## src/rtl/ntt_pkg.sv

```systemverilog
// Shared types and helpers for the radix-2 NTT butterfly address generator.
package ntt_pkg;

    localparam int ADDR_W  = 10;
    localparam int TW_W    = ADDR_W - 1;
    localparam int LOG_W   = 4;
    localparam int STAGE_W = 4;

    typedef enum logic [2:0] {
        ST_IDLE,
        ST_LOAD,
        ST_RUN,
        ST_WAIT,
        ST_FIN
    } state_t;

    // cfg selects N = 8 << cfg, so log2(N) = cfg + 3.
    function automatic logic [LOG_W-1:0] cfg_to_log_n(input logic [2:0] cfg);
        return LOG_W'(cfg) + LOG_W'(3);
    endfunction

    function automatic logic [LOG_W-1:0] log2_pow2(input logic [ADDR_W-1:0] x);
        logic [LOG_W-1:0] r;
        r = '0;
        for (int i = 0; i < ADDR_W; i++) begin
            if (x[i]) r = LOG_W'(i);
        end
        return r;
    endfunction

endpackage

```

## src/rtl/ntt_bfly_lane_addr.sv

```systemverilog
// One butterfly's (top, bottom, twiddle) addresses from its linear index k within a stage.
module ntt_bfly_lane_addr #(
    parameter int ADDR_W = ntt_pkg::ADDR_W,
    parameter int TW_W   = ntt_pkg::TW_W,
    parameter int LOG_W  = ntt_pkg::LOG_W
) (
    input  logic [ADDR_W-1:0] i_k,
    input  logic [ADDR_W-1:0] i_h,
    input  logic [LOG_W-1:0]  i_log_h,
    input  logic [LOG_W-1:0]  i_log_n,
    output logic [ADDR_W-1:0] o_top,
    output logic [ADDR_W-1:0] o_bot,
    output logic [TW_W-1:0]   o_tw
);

    logic [ADDR_W-1:0] w_g;
    logic [ADDR_W-1:0] w_j;
    logic [ADDR_W-1:0] w_top;
    logic [LOG_W-1:0]  w_top_sh;
    logic [LOG_W-1:0]  w_tw_sh;

    // k splits into group g (which 2h-wide block) and offset j inside the block.
    assign w_g      = i_k >> i_log_h;
    assign w_j      = i_k & (i_h - ADDR_W'(1));
    assign w_top_sh = i_log_h + LOG_W'(1);
    assign w_top    = (w_g << w_top_sh) | w_j;
    assign w_tw_sh  = i_log_n - LOG_W'(1) - i_log_h;

    assign o_top = w_top;
    assign o_bot = w_top + i_h;
    assign o_tw  = TW_W'(w_j << w_tw_sh);

endmodule

```

## src/rtl/ntt_bfly_addr_gen.sv

```systemverilog
// Radix-2 NTT butterfly address generator: LANES butterflies per beat over valid/ready,
// stepping stages on the configuration block's trigger.
module ntt_bfly_addr_gen #(
    parameter int LANES  = 4,
    parameter int ADDR_W = ntt_pkg::ADDR_W,
    parameter int TW_W   = ntt_pkg::TW_W
) (
    input  logic                    clk,
    input  logic                    i_reset,
    input  logic                    i_start,
    input  logic [2:0]              i_point_configuration,
    input  logic [ADDR_W-1:0]       i_stride,
    input  logic                    i_new_stage_trigger,
    input  logic                    i_ready,
    output logic                    o_valid,
    output logic [LANES*ADDR_W-1:0] o_top_addr,
    output logic [LANES*ADDR_W-1:0] o_bot_addr,
    output logic [LANES*TW_W-1:0]   o_tw_idx,
    output logic                    o_working,
    output logic [3:0]              o_stage,
    output logic                    o_busy,
    output logic                    o_done
);
    import ntt_pkg::*;

    state_t r_state;
    state_t w_state_nxt;

    logic [LOG_W-1:0]  r_log_n;
    logic [LOG_W-1:0]  r_log_h;
    logic [ADDR_W-1:0] r_h;
    logic [ADDR_W-1:0] r_k_base;
    logic [3:0]        r_stage;

    logic [LANES-1:0][ADDR_W-1:0] r_top;
    logic [LANES-1:0][ADDR_W-1:0] r_bot;
    logic [LANES-1:0][TW_W-1:0]   r_tw;

    logic [LANES-1:0][ADDR_W-1:0] w_top;
    logic [LANES-1:0][ADDR_W-1:0] w_bot;
    logic [LANES-1:0][TW_W-1:0]   w_tw;

    logic              w_load;
    logic              w_accept;
    logic              w_last_beat;
    logic [ADDR_W-1:0] w_half_n;
    logic [ADDR_W-1:0] w_k_nxt;
    logic [ADDR_W-1:0] w_h_nxt;
    logic [LOG_W-1:0]  w_log_h_nxt;

    assign w_load      = (r_state == ST_LOAD);
    assign w_accept    = (r_state == ST_RUN) && i_ready;
    assign w_half_n    = ADDR_W'(1) << (r_log_n - LOG_W'(1));
    assign w_last_beat = (r_k_base == w_half_n - ADDR_W'(LANES));

    // Lanes always compute the *next* beat so the output registers can load it on
    // LOAD (first beat, from the fresh stride) or on an accepted beat.
    assign w_k_nxt     = w_load ? '0 : r_k_base + ADDR_W'(LANES);
    assign w_h_nxt     = w_load ? i_stride : r_h;
    assign w_log_h_nxt = w_load ? log2_pow2(i_stride) : r_log_h;

    for (genvar l = 0; l < LANES; l++) begin : g_lane
        ntt_bfly_lane_addr #(
            .ADDR_W (ADDR_W),
            .TW_W   (TW_W),
            .LOG_W  (LOG_W)
        ) u_lane (
            .i_k     (w_k_nxt + ADDR_W'(l)),
            .i_h     (w_h_nxt),
            .i_log_h (w_log_h_nxt),
            .i_log_n (r_log_n),
            .o_top   (w_top[l]),
            .o_bot   (w_bot[l]),
            .o_tw    (w_tw[l])
        );
    end

    always_ff @(posedge clk or posedge i_reset) begin
        if (i_reset) begin
            r_state <= ST_IDLE;
        end else begin
            r_state <= w_state_nxt;
        end
    end

    always_comb begin
        w_state_nxt = r_state;
        o_valid     = 1'b0;
        o_done      = 1'b0;
        o_busy      = 1'b1;
        unique case (r_state)
            ST_IDLE: begin
                o_busy = 1'b0;
                if (i_start) w_state_nxt = ST_LOAD;
            end
            ST_LOAD: w_state_nxt = ST_RUN;
            ST_RUN: begin
                o_valid = 1'b1;
                if (w_accept && w_last_beat)
                    w_state_nxt = (r_h == ADDR_W'(1)) ? ST_FIN : ST_WAIT;
            end
            ST_WAIT: begin
                if (i_new_stage_trigger) w_state_nxt = ST_LOAD;
            end
            ST_FIN: begin
                o_done      = 1'b1;
                w_state_nxt = ST_IDLE;
            end
            default: w_state_nxt = ST_IDLE;
        endcase
    end

    always_ff @(posedge clk or posedge i_reset) begin
        if (i_reset) begin
            r_log_n  <= '0;
            r_log_h  <= '0;
            r_h      <= '0;
            r_k_base <= '0;
            r_stage  <= '0;
            r_top    <= '0;
            r_bot    <= '0;
            r_tw     <= '0;
        end else begin
            if (r_state == ST_IDLE && i_start) begin
                r_log_n <= cfg_to_log_n(i_point_configuration);
                r_stage <= '0;
            end
            if (r_state == ST_WAIT && i_new_stage_trigger)
                r_stage <= r_stage + 4'd1;
            if (w_load) begin
                r_h      <= i_stride;
                r_log_h  <= w_log_h_nxt;
                r_k_base <= '0;
            end else if (w_accept) begin
                r_k_base <= w_k_nxt;
            end
            // Hold the presented beat until accepted; nothing past the stage end is loaded.
            if (w_load || (w_accept && !w_last_beat)) begin
                r_top <= w_top;
                r_bot <= w_bot;
                r_tw  <= w_tw;
            end
        end
    end

    assign o_top_addr = r_top;
    assign o_bot_addr = r_bot;
    assign o_tw_idx   = r_tw;
    assign o_stage    = r_stage;
    assign o_working  = o_valid & i_ready;

endmodule

```

## config.mk

```make
export PLATFORM = asap7
export DESIGN_NAME = ntt_bfly_addr_gen
export DESIGN_NICKNAME = d
export VERILOG_FILES = /design/src/rtl/ntt_pkg.sv /design/src/rtl/ntt_bfly_lane_addr.sv /design/src/rtl/ntt_bfly_addr_gen.sv
export SDC_FILE = /design/constraint.sdc
export NUM_CORES = 1
export LEC_CHECK = 0
export ABC_AREA = 1
export BUFFER_PORTS_ARGS = -buffer_cell BUFx2_ASAP7_75t_R
export CAP_MARGIN = 0
export CORE_AREA = 1 1 27 27.2
export CORNER = WC
export DETAILED_ROUTE_END_ITERATION = 6
export DIE_AREA = 0 0 28 28.2
export GPL_TIMING_DRIVEN = 0
export PLACE_DENSITY = 0.64
export SETUP_SLACK_MARGIN = 2.0
export SYNTH_ARGS = -nofsm -noshare
export SYNTH_HDL_FRONTEND = slang
export SYNTH_HIERARCHICAL = 1
export SYNTH_MINIMUM_KEEP_SIZE = 0
export SYNTH_SLANG_ARGS = --single-unit
export TNS_END_PERCENT = 1
```

## constraint.sdc

```tcl
# times in ps, capacitances in fF
create_clock -name clk -period 1410 [get_ports clk]
set_input_delay 282 -clock clk [delete_from_list [all_inputs] [get_ports clk]]
set_output_delay 282 -clock clk [all_outputs]
set_load 5 [all_outputs]
```

Yosys cells after proc, flatten, opt, wreduce, memory -nomap -nowiden

Cells that the tools add are included.

Register bits: 151
Logic and storage cells: 99
Bits of input ports: 18
Output and inout port bits: 124

Reduce and logical (&&, ||, !) cells: 11
Mux-type cells: 24
Shifts and indexed selects: 13
Add/sub/neg operators: 15
Bitwise operators: 9
Eq/ne operators: 9

Operators by type and width:

| kind                                                | count |
|---|---|
| two-way mux 4 bit                                   | 11 |
| adder 10 bit                                        | 4 |
| AND 10 bit                                          | 4 |
| two-way mux 10 bit                                  | 4 |
| bitwise OR 10 bit                                   | 4 |
| << shifter 10 x 4 -> 10 bit                         | 4 |
| << shifter 10 x 4 -> 9 bit                          | 4 |
| right shift 10 x 4 -> 10 bit                        | 4 |
| adder 10 x 2 -> 10 bit (second input constant)      | 2 |
| two-way mux 3 bit                                   | 4 |
| case mux 3 bit (4 select lines)                     | 1 |
| adder 10 x 1 -> 10 bit (second input constant)      | 1 |
| adder 10 x 3 -> 10 bit (second input constant)      | 1 |
| == test 10 x 1 -> 1 bit (second input constant)     | 1 |
| == test 10 bit                                      | 1 |
| << shifter 1 x 4 -> 10 bit (first input constant)   | 1 |
| subtractor 10 x 1 -> 10 bit (second input constant) | 1 |
| subtractor 10 x 3 -> 10 bit (second input constant) | 1 |
| adder 4 x 1 -> 4 bit (second input constant)        | 2 |
| == test 3 x 2 -> 1 bit (second input constant)      | 2 |
| logical AND 1 bit                                   | 5 |
| adder 3 x 2 -> 4 bit (second input constant)        | 1 |
| two-way mux 1 bit                                   | 4 |
| inequality test 2 bit (second input constant)       | 2 |
| 11 further kinds                                    | 12 |

Longest topological paths before layout

Depth after elaboration: 14
Mapped depth: 35

Hierarchy

Netlist, hierarchy kept.

By module, submodules not included:

| module                                     | area an instance (um^2) | seq. area each (um^2) | cells an instance | instances |
|---|---|---|---|---|
| ntt_bfly_addr_gen                          | 129.077                 | 57.241                | 971               | 1 |
| ntt_bfly_lane_addr at g_lane[1].u_lane ... | 38.418                  | 0.000                 | 382               | 3 |
| ntt_bfly_lane_addr at g_lane[0].u_lane     | 36.246                  | 0.000                 | 357               | 1 |

Worst setup path after synthesis

No wires, ideal clock.

Path type: input -> register
From: in i_stride[2]
To: reg r_bot, in the netlist o_bot_addr[8]
Stages: 25
Buffers on the path: 2
Arrival time: 1171.7 ps
Path slack: 201.1 ps
Path through: INVx1 -> AO21x1 -> AO21x1 -> AO21x1 -> AO221x1 -> BUFx12f -> NOR2x1 -> OAI21x1 -> NOR2x2 -> INVx2 -> NAND2x1 -> OAI21x1 -> AOI21x1 -> AO21x1 -> BUFx2 -> AND2x2 -> FAx1 -> INVx1 -> FAx1 -> AOI21x1 -> OAI21x1 -> OAI21x1 -> XOR2x2 -> INVx1 -> OAI21x1

RTL lines:

| item                 | RTL line                 | source |
|---|---|---|
| start, declared      | ntt_bfly_addr_gen.sv:12  | `input logic [ADDR_W-1:0] i_stride,` |
| end signal, assigned | ntt_bfly_addr_gen.sv:140 | `r_bot <= w_bot;` |
| end, declared        | ntt_bfly_addr_gen.sv:36  | `logic [LANES-1:0][ADDR_W-1:0] r_bot;` |

==> flow_summary.ini <==
[power_and_ir_drop]
leakage_nw = 3640
power.total_w = 0.00166
vdd_drop_max_v = 0.00189
power_density_nw_per_um2 = 5270

[worst_setup_path]
cp.arrival_ps = 1369
end_kind = flip-flop
crit_path_max_fanout = 10
r2r-end = o_bot_addr[37]$_DFFE_PP0P_
critPathMostFrequentCell = INVx1
start_kind = flip-flop
critical_path_class = flip-flop to flip-flop
r2r_setup_slack_ps = 124
startpoint = r_state[0]$_DFFE_PP0P_
r2r-start = r_state[0]$_DFFE_PP0P_
critPathRequiredTime_ps = 1493
crit_path_top_delay_cell = DFFASRHQNx1
max_stage_delay_ps = 113
crit_end = o_bot_addr[37]$_DFFE_PP0P_
reg2regPathDepth = 29

[synth]
postSynth.asyncResetShare = 1.00
ys_seq_area_frac = 0.204
synth_flop_cell = DFFASRHQNx1
synth_area_um2 = 281
syn_inst = 2474
synth_seq_cells = 151
ys_warn_count = 36
avgSynthCellArea_um2 = 0.113
ys_types = 47

[floorplan]
fp.dieW_um = 28
row_count = 96
die_y_um = 28.2
ios = 142
dieArea_um2 = 790
start_util = 0.417
core_area_um2 = 673

[placed_design]
dp_hpwl_mm = 5.76
dp_slack_ps = 133
place_area_um2 = 308
routabilityCongestion = 0.606
port_buffers = 141

[detailed_routing]
wl_per_cell_um = 2.24
m4WireLength_um = 648
wl_m3_mm = 3.35
vias = 21311
drt_iter0_markers = 367
antenna_left = 0
drc = 0
wl_m2_mm = 2.63
viasPerCell = 6.98
totalWireLength_mm = 6.82
firstDrtPassIters = 4

[timing]
worst_pin_slew_ps = 285
max_freq_mhz = 778
fin_crit_sh = 0.912
final_max_slew_viol_count = 0
max-slew-margin-rel = 0.109
fin_skew_ps = 25.3
setup_slack_ps = 124
hold_violations = 0
rsz0062_at_grt = no
setup_violations = 0
finalCriticalPeriod_ps = 1286
tns_ps = 0

[cts]
clock_sinks = 151
cts_root_buf = BUFx8
cts_tree = done
cts_hold_buf = 0
numCtsBuffers = 17
postCtsResizedCells = 0
postCtsSetupBuffers = 0
cts_buffer_depth = 2
clock_latency_ps = 133
htreeDepth = 4
path_clk_slew_ps = 20

[global_routing]
grt_pass1_vias = 19714
track_usage = 0.105
grt_pass1_wl_mm = 10.6
grt_max_degree = 38
grt-ovfl-total = 0

[finish]
post_route_cells_drive_above_1_share = 0.228
antenna_cells = 0
fillCellCount = 3654
design_area_um2 = 315
multi_input_area_um2 = 185
register_area_um2 = 57.2
area_growth_syn_to_layout_pct = 12.3
fin_util = 0.468
nNetsFinal = 2832

[hold_path]
hold_path.class = flip-flop to flip-flop

[job]
cap_viol_max_count = 0

[status]
status = completed
-- cell usage in the layout, fill, tap and decap left out, drive strengths merged, types with 17 or more instances in the layout --
cell type,netlist,layout
AND2,80,80
AND3,65,65
AO21,129,129
AOI21,207,207
BUF,108,284
DFFASRHQN,151,151
INV,558,568
NAND2,248,248
NAND3,68,68
NOR2,202,202
NOR3,17,17
OA21,65,65
OAI21,434,434
TIEHI,1,151
XOR2,63,63
-- cell usage after synthesis, types with 26 or more instances --
cell type / instances / area share
AND2x2: 72 / 0.022
AND3x1: 62 / 0.019
AO21x1: 129 / 0.040
AOI21x1: 207 / 0.086
BUFx2: 43 / 0.011
BUFx3: 33 / 0.010
DFFASRHQNx1: 151 / 0.20
INVx1: 511 / 0.080
INVx2: 30 / 0.0062
NAND2x1: 222 / 0.069
NAND2x2: 26 / 0.014
NAND3x1: 59 / 0.034
NOR2x1: 176 / 0.055
NOR2x2: 26 / 0.014
OA21x2: 65 / 0.024
OAI21x1: 434 / 0.18
XOR2x2: 57 / 0.033
-- per-layer routing --
| layer | part of all wire | GRT usage |
|---|---|---|
| M3 | 0.49 | 0.212 |
| M6 | 0 | 0 |
| M4 | 0.095 | 0.0279 |
| M5 | 0.027 | 0.0247 |
| M2 | 0.39 | 0.248 |
| M7 | 0 | 0 |
-- where the power goes --
group / total, W / switching, W / internal, W
logic: 0.00138 / 0.000862 / 0.000517
clock network: 0.000123 / 0.0000481 / 0.0000745
registers: 0.000156 / 0.0000148 / 0.000140
total: 0.00166 / 0.000925 / 0.000732
-- area by class of cell --
cell class              count  area share
repair buffers            155      0.0426
tie cells                 151      0.0210
well taps                 241      0.0223
flip-flops and latches    151       0.182
clock buffers              21      0.0188
plain buffers             108      0.0415
clock inverters            11     0.00417
inverters                 558      0.0816
multi-input cells        1656       0.586
-- sequential cells by signal (all words and copies together) (netlist names) --
name / flops
o_stage: 4
r_k_base: 10
o_tw_idx: 36
o_top_addr: 40
r_state: 3
r_log_h: 4
r_h: 10
o_bot_addr: 40
r_log_n: 4
-- cell families (layout without fill, tap and decap cells) --
kind of cell | after synthesis | count (layout) | synth area share
compound gates | 864 | 864 | 0.345
xor+xnor | 75 | 75 | 0.0434
fa+ha+maj | 16 | 16 | 0.0116
buf+inv | 666 | 853 | 0.138
flops | 151 | 151 | 0.204
other cells | 1 | 151 | 0.000156
simple gates | 701 | 701 | 0.258
-- worst min path at each step --
stage	to	slack [ps]	cells past startpoint	start
global route	r_log_h[1]$_DFFE_PP0P_	91	1	r_log_h[1]$_DFFE_PP0P_
detailed placement	r_log_h[1]$_DFFE_PP0P_	88	1	r_log_h[1]$_DFFE_PP0P_
CTS	r_log_h[1]$_DFFE_PP0P_	88	1	r_log_h[1]$_DFFE_PP0P_
finish	r_log_h[1]$_DFFE_PP0P_	87	1	r_log_h[1]$_DFFE_PP0P_
global placement	r_log_h[2]$_DFFE_PP0P_	87	1	r_log_h[2]$_DFFE_PP0P_
floorplan	r_log_h[1]$_DFFE_PP0P_	84	1	r_log_h[1]$_DFFE_PP0P_
-- stage by stage --
step,hold slack (ps),std cells
floorplan,84.5,2624
global placement,87.2,3006
detailed placement,88.1,3020
CTS,88.0,3052
global route,91.5,3052
finish,87.3,3052
-- critical path: cells and delay by family (launching register included) --
family / cells / cell delay [ps]
compound gates: 9 / 329
buf+inv: 8 / 275
flops: 1 / 113
simple gates: 9 / 348
xor+xnor: 2 / 100
fa+ha+maj: 1 / 73
Note: power is estimated with default switching activity, not from simulation.
